$ cat config.mk
export PLATFORM = ihp-sg13g2
export DESIGN_NAME = cic_decim_ctrl_flat
export DESIGN_NICKNAME = d
export VERILOG_FILES = /design/src/rtl/cic_decim_ctrl_if.sv /design/src/rtl/cic_decim_ctrl.sv /design/src/flat_wrapper.sv
export SDC_FILE = /design/constraint.sdc
export NUM_CORES = 1
export LEC_CHECK = 0
export BUFFER_PORTS_ARGS = -buffer_cell sg13g2_buf_2
export CELL_PAD_IN_SITES_DETAIL_PLACEMENT = 1
export CELL_PAD_IN_SITES_GLOBAL_PLACEMENT = 1
export CORE_UTILIZATION = 40
export CTS_CLUSTER_SIZE = 4
export DETAILED_ROUTE_END_ITERATION = 12
export PLACE_DENSITY = 0.74
export SLEW_MARGIN = 20
export SYNTH_ARGS = -nofsm -noshare
export SYNTH_HDL_FRONTEND = slang
export SYNTH_SLANG_ARGS = --single-unit
$ cat constraint.sdc
create_clock -name clk -period 1.7 [get_ports clk]
set_clock_uncertainty 0.1 [all_clocks]
set_input_delay 0.085 -clock clk [delete_from_list [all_inputs] [get_ports clk]]
set_output_delay 0.085 -clock clk [all_outputs]
set_load 0.01 [all_outputs]
$ cat src/rtl/cic_decim_ctrl_if.sv
// Handshake and control bundle between the CIC sequencing controller and
// the sample source / integrator / comb stages it drives.
// slave  : the controller side (takes configuration and samples).
// master : the source/datapath side.
interface cic_decim_ctrl_if #(
  parameter int R_BITS = 7
);
  logic [R_BITS-1:0] cfg_ratio;
  logic              cfg_valid;
  logic              cfg_ready;
  logic              in_valid;
  logic              integ_en;
  logic              integ_clr;
  logic              comb_en;
  logic              out_valid;
  logic              busy;
  logic [R_BITS-1:0] ratio_q;
  logic              cfg_err;

  modport slave (
    input  cfg_ratio, cfg_valid, in_valid,
    output cfg_ready, integ_en, integ_clr, comb_en, out_valid,
           busy, ratio_q, cfg_err
  );

  modport master (
    output cfg_ratio, cfg_valid, in_valid,
    input  cfg_ready, integ_en, integ_clr, comb_en, out_valid,
           busy, ratio_q, cfg_err
  );
endinterface

$ cat src/rtl/cic_decim_ctrl.sv
// CIC decimation sequencing controller.
// Holds the runtime ratio, gates the integrators, issues the decimation
// strobe to the comb chain and masks comb outputs until STAGES strobes have
// flushed the comb pipeline after every (re)configuration.
// Optional feature macro: CIC_CTRL_DROP_CNT_EN adds a saturating 16-bit
// count of in_valid cycles that were not qualified (drop_cnt).
module cic_decim_ctrl #(
  parameter int MAX_R  = 64,
  parameter int R_BITS = $clog2(MAX_R) + 1,
  parameter int STAGES = 3
) (
  input  logic              clk,
  input  logic              rst_n,
  cic_decim_ctrl_if.slave   bus
`ifdef CIC_CTRL_DROP_CNT_EN
  ,
  output logic [15:0]       drop_cnt
`endif
);

  localparam int SC_W = $clog2(STAGES + 1);

  typedef enum logic [1:0] {IDLE, CLEAR, SETTLE, RUN} state_t;

  state_t            state, state_nxt;
  logic [R_BITS-1:0] phase;
  logic [R_BITS-1:0] phase_inc;
  logic [SC_W-1:0]   settle_cnt;
  logic [R_BITS-1:0] ratio_q;

  logic cfg_ready;
  logic accept;
  logic legal;
  logic q;
  logic strobe;

  logic integ_clr_p1;
  logic comb_en_p1;
  logic out_valid_p1;
  logic cfg_err_p1;

  // Saturating +1 used by the drop counter.
  function automatic logic [15:0] sat_inc16(input logic [15:0] v);
    return (v == 16'hFFFF) ? v : v + 16'd1;
  endfunction

  // Handshake, sample qualification and next-state decode.
  always_comb begin
    state_nxt = state;
    cfg_ready = (state != CLEAR);
    accept    = bus.cfg_valid && cfg_ready;
    legal     = (bus.cfg_ratio >= R_BITS'(1)) && (bus.cfg_ratio <= R_BITS'(MAX_R));
    // Reconfiguration wins over data: an accept cycle never qualifies a sample.
    q         = bus.in_valid && ((state == SETTLE) || (state == RUN)) && !accept;
    strobe    = q && (phase == '0);
    phase_inc = phase + R_BITS'(1);

    unique case (state)
      IDLE:   if (accept && legal) state_nxt = CLEAR;
      CLEAR:  state_nxt = SETTLE;
      SETTLE: begin
        if (accept && legal)
          state_nxt = CLEAR;
        else if (strobe && (settle_cnt == SC_W'(STAGES - 1)))
          state_nxt = RUN;
      end
      RUN:    if (accept && legal) state_nxt = CLEAR;
      default: state_nxt = IDLE;
    endcase
  end

  // State, ratio, phase/settle counters and registered strobes.
  always_ff @(posedge clk) begin
    if (!rst_n) begin
      state        <= IDLE;
      phase        <= '0;
      settle_cnt   <= '0;
      ratio_q      <= '0;
      integ_clr_p1 <= 1'b0;
      comb_en_p1   <= 1'b0;
      out_valid_p1 <= 1'b0;
      cfg_err_p1   <= 1'b0;
    end else begin
      state        <= state_nxt;
      integ_clr_p1 <= accept && legal;
      cfg_err_p1   <= accept && !legal;
      comb_en_p1   <= strobe;
      out_valid_p1 <= strobe && (state == RUN);

      if (accept && legal)
        ratio_q <= bus.cfg_ratio;

      if (state == CLEAR) begin
        phase      <= '0;
        settle_cnt <= '0;
      end else if (q) begin
        phase <= (phase_inc == ratio_q) ? '0 : phase_inc;
        if (strobe && (state == SETTLE))
          settle_cnt <= settle_cnt + SC_W'(1);
      end
    end
  end

`ifdef CIC_CTRL_DROP_CNT_EN
  // Count upstream samples that arrived while the integrators were gated.
  always_ff @(posedge clk) begin
    if (!rst_n)
      drop_cnt <= '0;
    else if (bus.in_valid && !q)
      drop_cnt <= sat_inc16(drop_cnt);
  end
`endif

  assign bus.cfg_ready = cfg_ready;
  assign bus.integ_en  = q;
  assign bus.integ_clr = integ_clr_p1;
  assign bus.comb_en   = comb_en_p1;
  assign bus.out_valid = out_valid_p1;
  assign bus.busy      = (state == CLEAR) || (state == SETTLE);
  assign bus.ratio_q   = ratio_q;
  assign bus.cfg_err   = cfg_err_p1;

endmodule

$ cat src/flat_wrapper.sv
// flat-port wrapper written by rule: the top's interface ports become plain ports
module cic_decim_ctrl_flat 
#(
  parameter int MAX_R  = 64,
  parameter int R_BITS = $clog2(MAX_R) + 1,
  parameter int STAGES = 3
)
  (clk, rst_n, bus_cfg_ratio, bus_cfg_valid, bus_in_valid, bus_cfg_ready, bus_integ_en, bus_integ_clr, bus_comb_en, bus_out_valid, bus_busy, bus_ratio_q, bus_cfg_err);
  cic_decim_ctrl_if #(.R_BITS(R_BITS)) bus_i ();
  input  logic clk;
  input  logic rst_n;
  input wire logic [$bits(bus_i.cfg_ratio)-1:0] bus_cfg_ratio;
  input wire logic [$bits(bus_i.cfg_valid)-1:0] bus_cfg_valid;
  input wire logic [$bits(bus_i.in_valid)-1:0] bus_in_valid;
  output wire logic [$bits(bus_i.cfg_ready)-1:0] bus_cfg_ready;
  output wire logic [$bits(bus_i.integ_en)-1:0] bus_integ_en;
  output wire logic [$bits(bus_i.integ_clr)-1:0] bus_integ_clr;
  output wire logic [$bits(bus_i.comb_en)-1:0] bus_comb_en;
  output wire logic [$bits(bus_i.out_valid)-1:0] bus_out_valid;
  output wire logic [$bits(bus_i.busy)-1:0] bus_busy;
  output wire logic [$bits(bus_i.ratio_q)-1:0] bus_ratio_q;
  output wire logic [$bits(bus_i.cfg_err)-1:0] bus_cfg_err;
  assign bus_i.cfg_ratio = bus_cfg_ratio;
  assign bus_i.cfg_valid = bus_cfg_valid;
  assign bus_i.in_valid = bus_in_valid;
  assign bus_cfg_ready = bus_i.cfg_ready;
  assign bus_integ_en = bus_i.integ_en;
  assign bus_integ_clr = bus_i.integ_clr;
  assign bus_comb_en = bus_i.comb_en;
  assign bus_out_valid = bus_i.out_valid;
  assign bus_busy = bus_i.busy;
  assign bus_ratio_q = bus_i.ratio_q;
  assign bus_cfg_err = bus_i.cfg_err;
  cic_decim_ctrl #(.MAX_R(MAX_R), .R_BITS(R_BITS), .STAGES(STAGES)) u_core (.clk(clk), .rst_n(rst_n), .bus(bus_i));
endmodule
## After elaboration in Yosys (flattened, before gate mapping)

Index checks and enable logic that the tools add are counted.

- Bits in registers: 22
- Bits of input ports: 11
- Word-level logic and storage cells: 46
- Output and inout port bits: 14

- Bitwise operators: 1
- Add/sub/neg operators: 2
- Reductions and logical operators: 20
- Equality and inequality tests: 8
- Magnitude comparators: 2
- Muxes and demuxes: 5

Operators with widths:

| operator | count |
|---|---|
| logical AND 1 bit | 10 |
| adder 7 x 1 -> 7 bit (second input constant) | 1 |
| equality test 7 bit | 1 |
| >= comparator 7 x 1 -> 1 bit (second input constant) | 1 |
| <= comparator 7 bit (second input constant) | 1 |
| logical NOT 7 bit | 1 |
| 2-to-1 mux 7 bit | 1 |
| equality test 2 bit (second input constant) | 3 |
| 2-to-1 mux 2 bit | 3 |
| case mux 2 bit (3 select lines) | 1 |
| inequality test 2 x 1 -> 1 bit (second input constant) | 2 |
| AND reduction 2 bit | 2 |
| OR reduction 2 bit | 2 |
| inequality test 3 x 1 -> 1 bit (second input constant) | 1 |
| adder 2 x 1 -> 2 bit (second input constant) | 1 |
| equality test 2 x 1 -> 1 bit (second input constant) | 1 |
| logical NOT 1 bit | 2 |
| logical NOT 2 bit | 1 |
| logical OR 1 bit | 2 |
| NOT 1 bit | 1 |

## Logic depth before layout (Yosys ltp)

Gate-level depths: netlist (run 1).

- Depth after elaboration: 9
- Depth in mapped cells: 7

## Worst setup path before layout (run 1)

No wires, ideal clock.

- Path kind: register to register
- Start point: register u_core.phase[1]
- End point: register u_core.phase[3]
- Setup slack: 0.430 ns
- Data required time: 1.460 ns
- Buffers on the path: 1
- Arrival time: 1.031 ns
- Library setup time: 0.140 ns
- Stages on the path, launching flop included: 8
- Cell sequence: dfrbpq_1 -> buf_8 -> nand4_1 -> xor2_1 -> a221oi_1 -> or3_2 -> nor3_2 -> nor4_1

- Longest elaborated chain between the ends: 3

Ends and longest elaborated chain:

| element | line | RTL |
|---|---|---|
| start, declared | cic_decim_ctrl.sv:26 | `logic [R_BITS-1:0] phase;` |
| start signal, assigned | cic_decim_ctrl.sv:97 | `phase <= (phase_inc == ratio_q) ? '0 : phase_inc;` |
| adder 7 x 1 -> 7 bit * | cic_decim_ctrl.sv:56 | `phase_inc = phase + R_BITS'(1);` |
| equality test 7 bit | cic_decim_ctrl.sv:97 |  |
| 2-to-1 mux 7 bit * | cic_decim_ctrl.sv:97 |  |

Mark *: on every way between the ends. The rest lies on a longest branch, timed or not.
A chain may end at the register's enable or synchronous reset.

## Final worst setup path (run 1)

- Start point: input port bus_cfg_ratio[3]
- End point: register u_core.ratio_q[0] (netlist: u_core.bus.ratio_q[0])

- Longest elaborated chain between the ends: 3
- Elaborated cells between the ends (all ways): 4
- Classes of those cells: 2 x order compare; 2 x reduce/logical

Ends and longest elaborated chain:

| element | line | RTL |
|---|---|---|
| start, declared | flat_wrapper.sv:12 | `input wire logic [$bits(bus_i.cfg_ratio)-1:0] bus_cfg_ratio;` |
| >= comparator 7 x 1 -> 1 bit / <= comparator 7 bit (equally long branches) | cic_decim_ctrl.sv:52 | `legal = (bus.cfg_ratio >= R_BITS'(1)) && (bus.cfg_ratio <= R_BITS'(MAX_R));` |
| logical AND 1 bit * | cic_decim_ctrl.sv:52 |  |
| logical AND 1 bit * | cic_decim_ctrl.sv:90 | `if (accept && legal)` |
| end signal, assigned | cic_decim_ctrl.sv:91 | `ratio_q <= bus.cfg_ratio;` |
| end, declared | cic_decim_ctrl.sv:29 | `logic [R_BITS-1:0] ratio_q;` |

Marked as above.

==> results of run 1 <==
-- area by class of cell --
class	instances	area, µm²
tie cells	22	159.7
multi-input cells	95	981.6
clock inverters	2	10.89
fillers	389	2527
inverters	14	76.20
flip-flops and latches	22	1078
repair buffers	36	368.3
clock buffers	5	72.58
-- layer usage --
metal	vias to the layer above	GRT usage (%)	routed length, µm	share of wire (%)
Metal2	496	16.32	2776	60
Metal5	-	0	0	0
Metal4	0	0	27	0.58
Metal3	6	7.279	1832	40
Metal1	587	-	-	-
-- kinds of logic (layout without fill, tap and decap cells) --
| kind of cell | Yosys count | after routing |
|---|---|---|
| buf+inv | 18 | 57 |
| flops | 22 | 22 |
| xor+xnor | 10 | 10 |
| compound gates | 26 | 26 |
| other cells | 1 | 22 |
| simple gates | 59 | 59 |
-- power breakdown --
group	internal [W]	total (W)	switching, W
clock	0.000112	0.000231	0.000119
sequential	0.000715	0.000723	0.00000823
combinational	0.0000379	0.0000821	0.0000442
-- how the worst max path moves through the flow --
stage | slack (ns) | to | cells after the start | startpoint
6_report | 0.16 | u_core.bus.ratio_q[0] | 8 | bus_cfg_ratio[3]
5_1_grt | 0.02 | u_core.bus.ratio_q[3] | 8 | bus_cfg_ratio[2]
4_1_cts | 0.17 | u_core.bus.ratio_q[0] | 8 | bus_cfg_ratio[2]
3_5_place_dp | 0.25 | u_core.phase[3] | 6 | u_core.phase[2]
3_3_place_gp | 0.33 | u_core.phase[5] | 6 | u_core.phase[2]
2_1_floorplan | 0.43 | u_core.phase[3] | 7 | u_core.phase[1]
-- through the flow --
stage,worst slack (ns),hold slack [ns]
2_1_floorplan,0.4296,0.08664
3_3_place_gp,0.3298,0.1834
3_5_place_dp,0.2547,0.1890
4_1_cts,0.1678,0.003364
5_1_grt,0.01551,0.01766
6_report,0.1570,0.01079
-- cell usage in the layout, fill, tap and decap left out, drive strengths merged --
| cell type | netlist | layout |
|---|---|---|
| o21ai | 11 | 11 |
| a21oi | 5 | 5 |
| a221oi | 3 | 3 |
| dfrbpq | 22 | 22 |
| a22oi | 7 | 7 |
| nor3 | 5 | 5 |
| nand3 | 6 | 6 |
| xnor2 | 5 | 5 |
| nand4 | 1 | 1 |
| buf | 4 | 34 |
| nand3b | 1 | 1 |
| and4 | 2 | 2 |
| and3 | 3 | 3 |
| nor4 | 7 | 7 |
| or3 | 2 | 2 |
| nor2b | 4 | 4 |
| nand2b | 4 | 4 |
| or4 | 1 | 1 |
| nor2 | 11 | 11 |
| inv | 14 | 16 |
| dlygate4sd3 | 0 | 7 |
| xor2 | 5 | 5 |
| nand2 | 9 | 9 |
| and2 | 3 | 3 |
| tiehi | 1 | 22 |
-- repair_timing --
action / in CTS / in global routing
setup endpoints to repair: 0 / 6
hold buffers: 7 / 0
setup buffers: 0 / 0
endpoints found under the hold margin: 7 / 0
gates resized for setup: 0 / 1
-- state kept, by name (all words and copies together), names as in the netlist --
| signal | flops |
|---|---|
| u_core.phase | 7 |
| u_core.bus.out_valid | 1 |
| u_core.bus.ratio_q | 7 |
| u_core.bus.integ_clr | 1 |
| u_core.bus.comb_en | 1 |
| u_core.bus.cfg_err | 1 |
| u_core.state | 2 |
| u_core.settle_cnt | 2 |
-- critical path, cell delays in order --
cell and delay (ns):
dlygate4sd3_1 0.37, buf_2 0.09, nor4_1 0.18, nand2_1 0.16, xor2_1 0.23, and3_1 0.27, a22oi_1 0.11, inv_1 0.04
-- cell usage after synthesis --
| master | instances | share of area, % |
|---|---|---|
| o21ai_1 | 11 | 4.5 |
| xnor2_1 | 5 | 3.3 |
| buf_8 | 2 | 2.1 |
| nand3b_1 | 1 | 0.58 |
| and2_1 | 3 | 1.2 |
| or4_1 | 1 | 0.66 |
| nor3_1 | 4 | 1.6 |
| nor2b_1 | 4 | 1.6 |
| buf_2 | 1 | 0.41 |
| and4_2 | 2 | 1.5 |
| nand2b_1 | 4 | 1.6 |
| buf_1 | 1 | 0.33 |
| xor2_1 | 5 | 3.3 |
| nor3_2 | 1 | 0.74 |
| nor4_1 | 7 | 3.5 |
| or3_2 | 2 | 1.3 |
| nand4_1 | 1 | 0.49 |
| and3_1 | 3 | 1.7 |
| nand3_1 | 6 | 2.5 |
| a221oi_1 | 3 | 2.0 |
| tiehi | 1 | 0.33 |
| inv_1 | 14 | 3.5 |
| a21oi_1 | 5 | 2.1 |
| nor2_1 | 11 | 3.6 |
| a22oi_1 | 7 | 3.5 |
| dfrbpq_1 | 22 | 49 |
| nand2_1 | 9 | 3.0 |
==> flow_summary.ini, run 1 <==
[power]
total_power_w = 0.001036
vdd_drop_max_mv = 2.639
leakage_nw = 148.6
p_per_area_nw_per_um2 = 377.2

[flow_run]
cap_violations = 0

[worst_setup_path]
critPathArrivalTime_ns = 1.52
ff2ff_path_depth = 6
reg2reg_from = u_core.phase[2]
cp.required_ns = 1.67
crit_path_end_kind = register
rrSetupSlack_ns = 0.23
crit_fanout = 7
r2r-end = u_core.phase[6]
startpoint_type = input pin
critPathKind = input pin to register

[sta]
slew_headroom_pct = 87.68
setup_tns_ns = 0
finalHoldViolations = 0
tightest_slew_ns = 0.3089
rsz0062_at_grt = no
fmax_mhz = 648.1
slew_viol_final = 0
fin_crit_ns = 1.543
setup_viol_count_final = 0
period_share_pct = 90.77
drv_fanout = 0

[placed_design]
routabilityCongestion = 0.5294
port_buffers = 24
hpwl_mm = 3.628
place_inst = 182
placed_cell_area_um2 = 2544

[synthesis]
yosys_warnings = 1
synth-simple-area-share_pct = 25.72
synth_seq_cells = 22
synth_area_um2 = 2201
postSynthCellCount = 136
yosysUniqueCellTypes = 27
synth_xor_area_share_pct = 6.596
synth_mux_area_share_pct = 0
ys_seq_area_share_pct = 48.98
postSynthAreaPerCell_um2 = 16.18
synth-compound-area-share_pct = 12.03
synth_comb_area_leader = simple AND/OR/NAND/NOR gates

[clocking]
cts.clk_slew.worst_paths_ns = 0.04
tritoncts = built
htreeDepth = 2
cts_buffers = 5
clock_path_buffers = 2
clk_latency_ns = 0.19
cts_root_buf = buf_4
cts_sinks = 22

[die]
die_h_um = 109.2
initial_core_util_pct = 41.73
tap_cells = 0
die_w_um = 109.2
dieArea_um2 = 11920
io-pin-count = 25
coreArea_um2 = 5274
num_rows = 19

[detailed_routing]
totalWireLength_mm = 4.637
drt_iter0_markers = 53
vias = 1089
wl_per_cell_um = 23.66
drc = 0
routed_via_density = 5.556
drtPass1Iterations = 4
ant_nets = 0

[grt]
grt_max_degree = 9
antenna_found_initial = 0
gr-total-overflow = 0
grt_pass1_wl_mm = 7.452
grtUsageTotal_pct = 5.586
grt_pass1_vias = 1172

[final_layout]
fin_area_um2 = 2747
stdcell_count = 196
layout-drive-gt1-share_pct = 17.86
diodes = 0
finalNetCount = 207
synthToLayoutAreaGrowth_pct = 24.81
final_util_pct = 52.08

[status]
status = finished, final reports clean

[min_path]
min_to = u_core.bus.ratio_q[0]
min_path_type = input pin to register
holdPathStages = 3
hold_start = bus_cfg_ratio[0]
No activity file was read; power rests on OpenSTA's default activity.
==> run 2, diff against run 1 <==
Clock period 1.7 ns to 1.6 ns, I/O delays scaled along.
==> run 2 against run 1 <==
  * Register-to-register slack worse by 0.10 ns
  * Via count up 1.1%
  * First-iteration DRC count up 11%
  * Critical path depth down 2
==> flow_summary.ini, run 2 (synthesis gave the netlist of run 1 again) <==
[status]
status = finished, final reports clean

[clocking]
htreeDepth = 2
cts_buffers = 5
cts_root_buf = buf_4
cts_sinks = 22
tritoncts = built
cts.clk_slew.worst_paths_ns = 0.05
clk_latency_ns = 0.19
clock_path_buffers = 2

[detailed_routing]
drtPass1Iterations = 4
drt_iter0_markers = 59
vias = 1101
wl_per_cell_um = 23.56
ant_nets = 0
wl_metal2_mm = 2.828
wl_metal4_um = 46
drc = 0
routed_via_density = 5.589
totalWireLength_mm = 4.642
route.metal3.wl_mm = 1.766

[worst_setup_path]
crit_slowest_cell = dfrbpq_1
cp.required_ns = 1.57
startpoint_type = register
r2r-end = u_core.phase[3]
crit_path_end_kind = register
critPathArrivalTime_ns = 1.44
rrSetupSlack_ns = 0.13
crit_fanout = 6
critPathKind = register to register
ff2ff_path_depth = 6
reg2reg_from = u_core.phase[2]
path_cells = nand3_1 -> nor2_1 -> nand2_1 -> xnor2_1 -> nor3_2 -> nor4_1
cpPeakStageDelay_ns = 0.25

[final_layout]
largest_registers = u_core.bus.ratio_q: 7 flops, u_core.phase: 7 flops
layout.cells.most_common = buf_2
final_util_pct = 52.36
synthToLayoutAreaGrowth_pct = 25.47
fin_area_um2 = 2762
layout-drive-gt1-share_pct = 18.27
fillCellCount = 385
diodes = 0
finalNetCount = 208
final_cell_mix = 24 x buf_2, 22 x dfrbpq_1, 22 x tiehi, 16 x inv_1

[placed_design]
routabilityCongestion = 0.5322
hpwl_mm = 3.641
port_buffers = 24
placed_cell_area_um2 = 2544

[die]
num_rows = 19
die_h_um = 109.2
io-pin-count = 25
tap_cells = 0
initial_core_util_pct = 41.73
dieArea_um2 = 11920
coreArea_um2 = 5274
die_w_um = 109.2

[min_path]
hold_start = bus_in_valid
holdPathStages = 3
min_to = u_core.bus.comb_en
min_path_type = input pin to register

[grt]
grt_max_degree = 9
antenna_found_initial = 0
grt_pass1_wl_mm = 7.545
gr-total-overflow = 0
grtUsageTotal_pct = 5.757
grt_pass1_vias = 1175

[sta]
drv_fanout = 0
slew_headroom_pct = 86.90
period_share_pct = 91.94
setup_tns_ns = 0
fin_crit_ns = 1.471
finalHoldViolations = 0
setup_viol_count_final = 0
fmax_mhz = 679.8
rsz0062_at_grt = no
slew_viol_final = 0
tightest_slew_ns = 0.3286

[power]
vdd_drop_max_mv = 3.197
total_power_w = 0.001100
leakage_nw = 147.7
p_per_area_nw_per_um2 = 398.4

[flow_run]
cap_violations = 0
-- run 2: what timing repair did --
item | in CTS | in global routing
resized for setup | 0 | 1
endpoints found under the setup margin | 0 | 4
hold buffers | 7 | 0
setup buffers | 0 | 1
endpoints found under the hold margin | 7 | 0
-- run 2: worst max-delay path: cells and delay by family, from the launching register on --
family           cells  cell delay (ns)
flip-flops           1             0.25
AND/OR/NAND/NOR      5             0.83
XOR/XNOR             1             0.15
-- run 2: per-layer routing --
layer   GRT usage, %  part of all wire, %  vias to the layer above
Metal4             0                 0.99                        0
Metal1             -                    -                      593
Metal2         16.84                   61                      499
Metal3         7.487                   38                        9
Metal5             0                    0                        -
-- run 2: layout make-up --
type	instances	area, µm²	area share, %
flip-flops and latches	22	1078	39.03
inverters	14	76.20	2.760
clock buffers	5	72.58	2.628
multi-input cells	95	981.6	35.55
repair buffers	37	382.8	13.86
tie cells	22	159.7	5.782
clock inverters	2	10.89	0.3942
-- run 2: worst max-delay path by stage --
| stage | startpoint | endpoint | slack [ns] | cells past startpoint |
|---|---|---|---|---|
| after global placement | u_core.phase[2] | u_core.phase[5] | 0.23 | 6 |
| after CTS | bus_cfg_ratio[4] | u_core.bus.ratio_q[0] | 0.02 | 8 |
| after global routing | u_core.phase[2] | u_core.phase[3] | 0.006 | 6 |
| final | u_core.phase[2] | u_core.phase[3] | 0.13 | 6 |
| after floorplan | u_core.phase[1] | u_core.phase[3] | 0.33 | 7 |
| after detailed placement | u_core.phase[2] | u_core.phase[5] | 0.16 | 6 |
-- run 2: metrics by stage --
step / hold slack [ns] / cells / setup slack, ns
2_1_floorplan: 0.08164 / 157 / 0.3296
3_3_place_gp: 0.1786 / 182 / 0.2346
3_5_place_dp: 0.1851 / 182 / 0.1615
4_1_cts: 0.01089 / 196 / 0.01852
5_1_grt: 0.01648 / 197 / 0.005752
6_report: 0.01182 / 197 / 0.1290
-- run 2: where the power goes --
part | total (W) | switching (W) | internal, W
logic | 0.0000871 | 0.0000468 | 0.0000403
registers | 0.000769 | 0.00000911 | 0.000760
clock network | 0.000244 | 0.000125 | 0.000119
==> run 3, diff against run 2 <==
==> constraint.sdc (replaced) <==
create_clock -name clk -period 1.6 [get_ports clk]
set_clock_uncertainty 0.1 [all_clocks]
set_input_delay 0.24 -clock clk [delete_from_list [all_inputs] [get_ports clk]]
set_output_delay 0.24 -clock clk [all_outputs]
set_load 0.01 [all_outputs]
==> run 3 against run 2 <==
  * Total power shrank 0.92%
  * Clock-buffer cell count is the same
  * Largest cell class unchanged
  * Combinational power shrank 12%
  * Highest routed layer unchanged
  * Global-route usage shrank 0.14 points
  * Sequential share of layout area grew 1.8 points
  * Via count shrank 0.45%
  * Largest power group unchanged
  * Critical endpoint is now u_core.phase[1]
  * Critical path depth is the same
==> flow_summary.ini, run 3 (synthesis gave the netlist of run 1 again) <==
[detailed_routing]
vias = 1096
drtPass1Iterations = 4
drc = 0
drt_iter0_markers = 52
wl_per_cell_um = 23.50
totalWireLength_mm = 4.488
ant_nets = 0
routed_via_density = 5.738

[worst_setup_path]
cpPeakStageDelay_ns = 0.25
cp.required_ns = 1.57
crit_fanout = 5
critPathArrivalTime_ns = 1.42
crit_slowest_cell = nand4_1
path_cells = nand4_1 -> xor2_1 -> a221oi_1 -> or3_2 -> nor3_2 -> nor3_1
crit_path_end_kind = register
startpoint_type = register
ff2ff_path_depth = 6
critPathKind = register to register

[grt]
metal4_usage_pct = 0
grt_pass1_vias = 1183
gr-usage-metal3_pct = 7.962
grt_max_degree = 9
metal2_usage_pct = 15.55
grtUsageTotal_pct = 5.620
busiest_layer = Metal2
antenna_found_initial = 0
gr-total-overflow = 0
grt_pass1_wl_mm = 7.423

[die]
io-pin-count = 25
coreArea_um2 = 5274
die_h_um = 109.2
die_w_um = 109.2
tap_cells = 0
num_rows = 19
dieArea_um2 = 11920
initial_core_util_pct = 41.73

[final_layout]
layout.cells.most_common = buf_2
stdcell_count = 191
largest_registers = u_core.bus.ratio_q: 7 flops, u_core.phase: 7 flops
layout-drive-gt1-share_pct = 17.80
diodes = 0
final_util_pct = 50.09
fillCellCount = 381
synthToLayoutAreaGrowth_pct = 20.03
final_cell_mix = 24 x buf_2, 22 x dfrbpq_1, 22 x tiehi, 16 x inv_1
finalNetCount = 202

[sta]
period_share_pct = 90.35
drv_fanout = 0
tightest_slew_ns = 0.3332
finalHoldViolations = 0
hold_slack_ns = 0.1418
setup_viol_count_final = 0
fin_crit_ns = 1.446
setup_tns_ns = 0
slew_viol_final = 0
rsz0062_at_grt = no
slew_headroom_pct = 86.71
fmax_mhz = 691.7

[clocking]
cts_root_buf = buf_4
ctsHoldBuffers = 0
cts.clk_slew.worst_paths_ns = 0.05
tritoncts = built
htreeDepth = 2
clk_latency_ns = 0.19
clock_path_buffers = 2
cts_buffers = 5
cts_sinks = 22
postCtsSetupBuffers = 0
ctsResizeCount = 0

[min_path]
holdPathStages = 3
min_path_type = input pin to register

[power]
vdd_drop_max_mv = 2.543
leakage_nw = 154.2
p_per_area_nw_per_um2 = 412.7

[placed_design]
place_inst = 184
routabilityCongestion = 0.5322
port_buffers = 24
hpwl_mm = 3.570

[status]
status = finished, final reports clean

[flow_run]
cap_violations = 0
==> run 3: changes by cell type in the layout (fill, tap and decap cells not counted) <==
cell | previous run | this run
a21oi_2 | 1 | 0
buf_4 | 6 | 5
a21oi_1 | 4 | 5
buf_1 | 5 | 7
dlygate4sd3_1 | 7 | 0
==> run 3: routing by layer <==
| layer | wire length (µm) | up-vias |
|---|---|---|
| Metal1 | - | 581 |
| Metal5 | 0 | - |
| Metal2 | 2633 | 502 |
| Metal4 | 37 | 0 |
| Metal3 | 1816 | 13 |
==> run 3: power breakdown <==
part	internal [W]	total [W]	switching [W]
clock network	0.000119	0.000245	0.000126
logic	0.0000309	0.0000766	0.0000457
registers	0.000760	0.000768	0.00000857
==> run 3: layout make-up <==
type                       instances  area (µm²)  share of cell area (%)
sequential                        22        1078                   40.80
multi-input combinational         95       976.1                   36.95
timing repair buffer              31       268.5                   10.16
tie                               22       159.7                   6.044
inverter                          14       76.20                   2.885
clock buffer                       5       72.58                   2.747
clock inverter                     2       10.89                  0.4121
==> run 3: path summary, 6_finish.rpt <==
kind | start | to | slack, ns
min | rst_n | u_core.bus.ratio_q[6] | 0.14
min reg2reg | u_core.state[1] | u_core.bus.out_valid | 0.22
max reg2reg | u_core.phase[3] | u_core.phase[1] | 0.15
max | u_core.phase[3] | u_core.phase[1] | 0.15
==> run 3: critical path: cells and delay by family, from the launching register on <==
kind             cells  cell delay (ns)
AND/OR/NAND/NOR      4             0.75
XOR/XNOR             1             0.13
AO/OA/AOI/OAI        1             0.10
flip-flops           1             0.24
==> run 3: per-stage QoR <==
step / power [W] / setup WS [ns] / area [µm²]
CTS: 0.001100 / 0.1675 / 2642
detailed placement: 0.0008537 / 0.07251 / 2558
floorplan: 0.0008190 / 0.3296 / 2353
global placement: 0.0008510 / 0.1419 / 2558
finish: 0.001090 / 0.1544 / 2642
global route: 0.001134 / 0.04234 / 2642
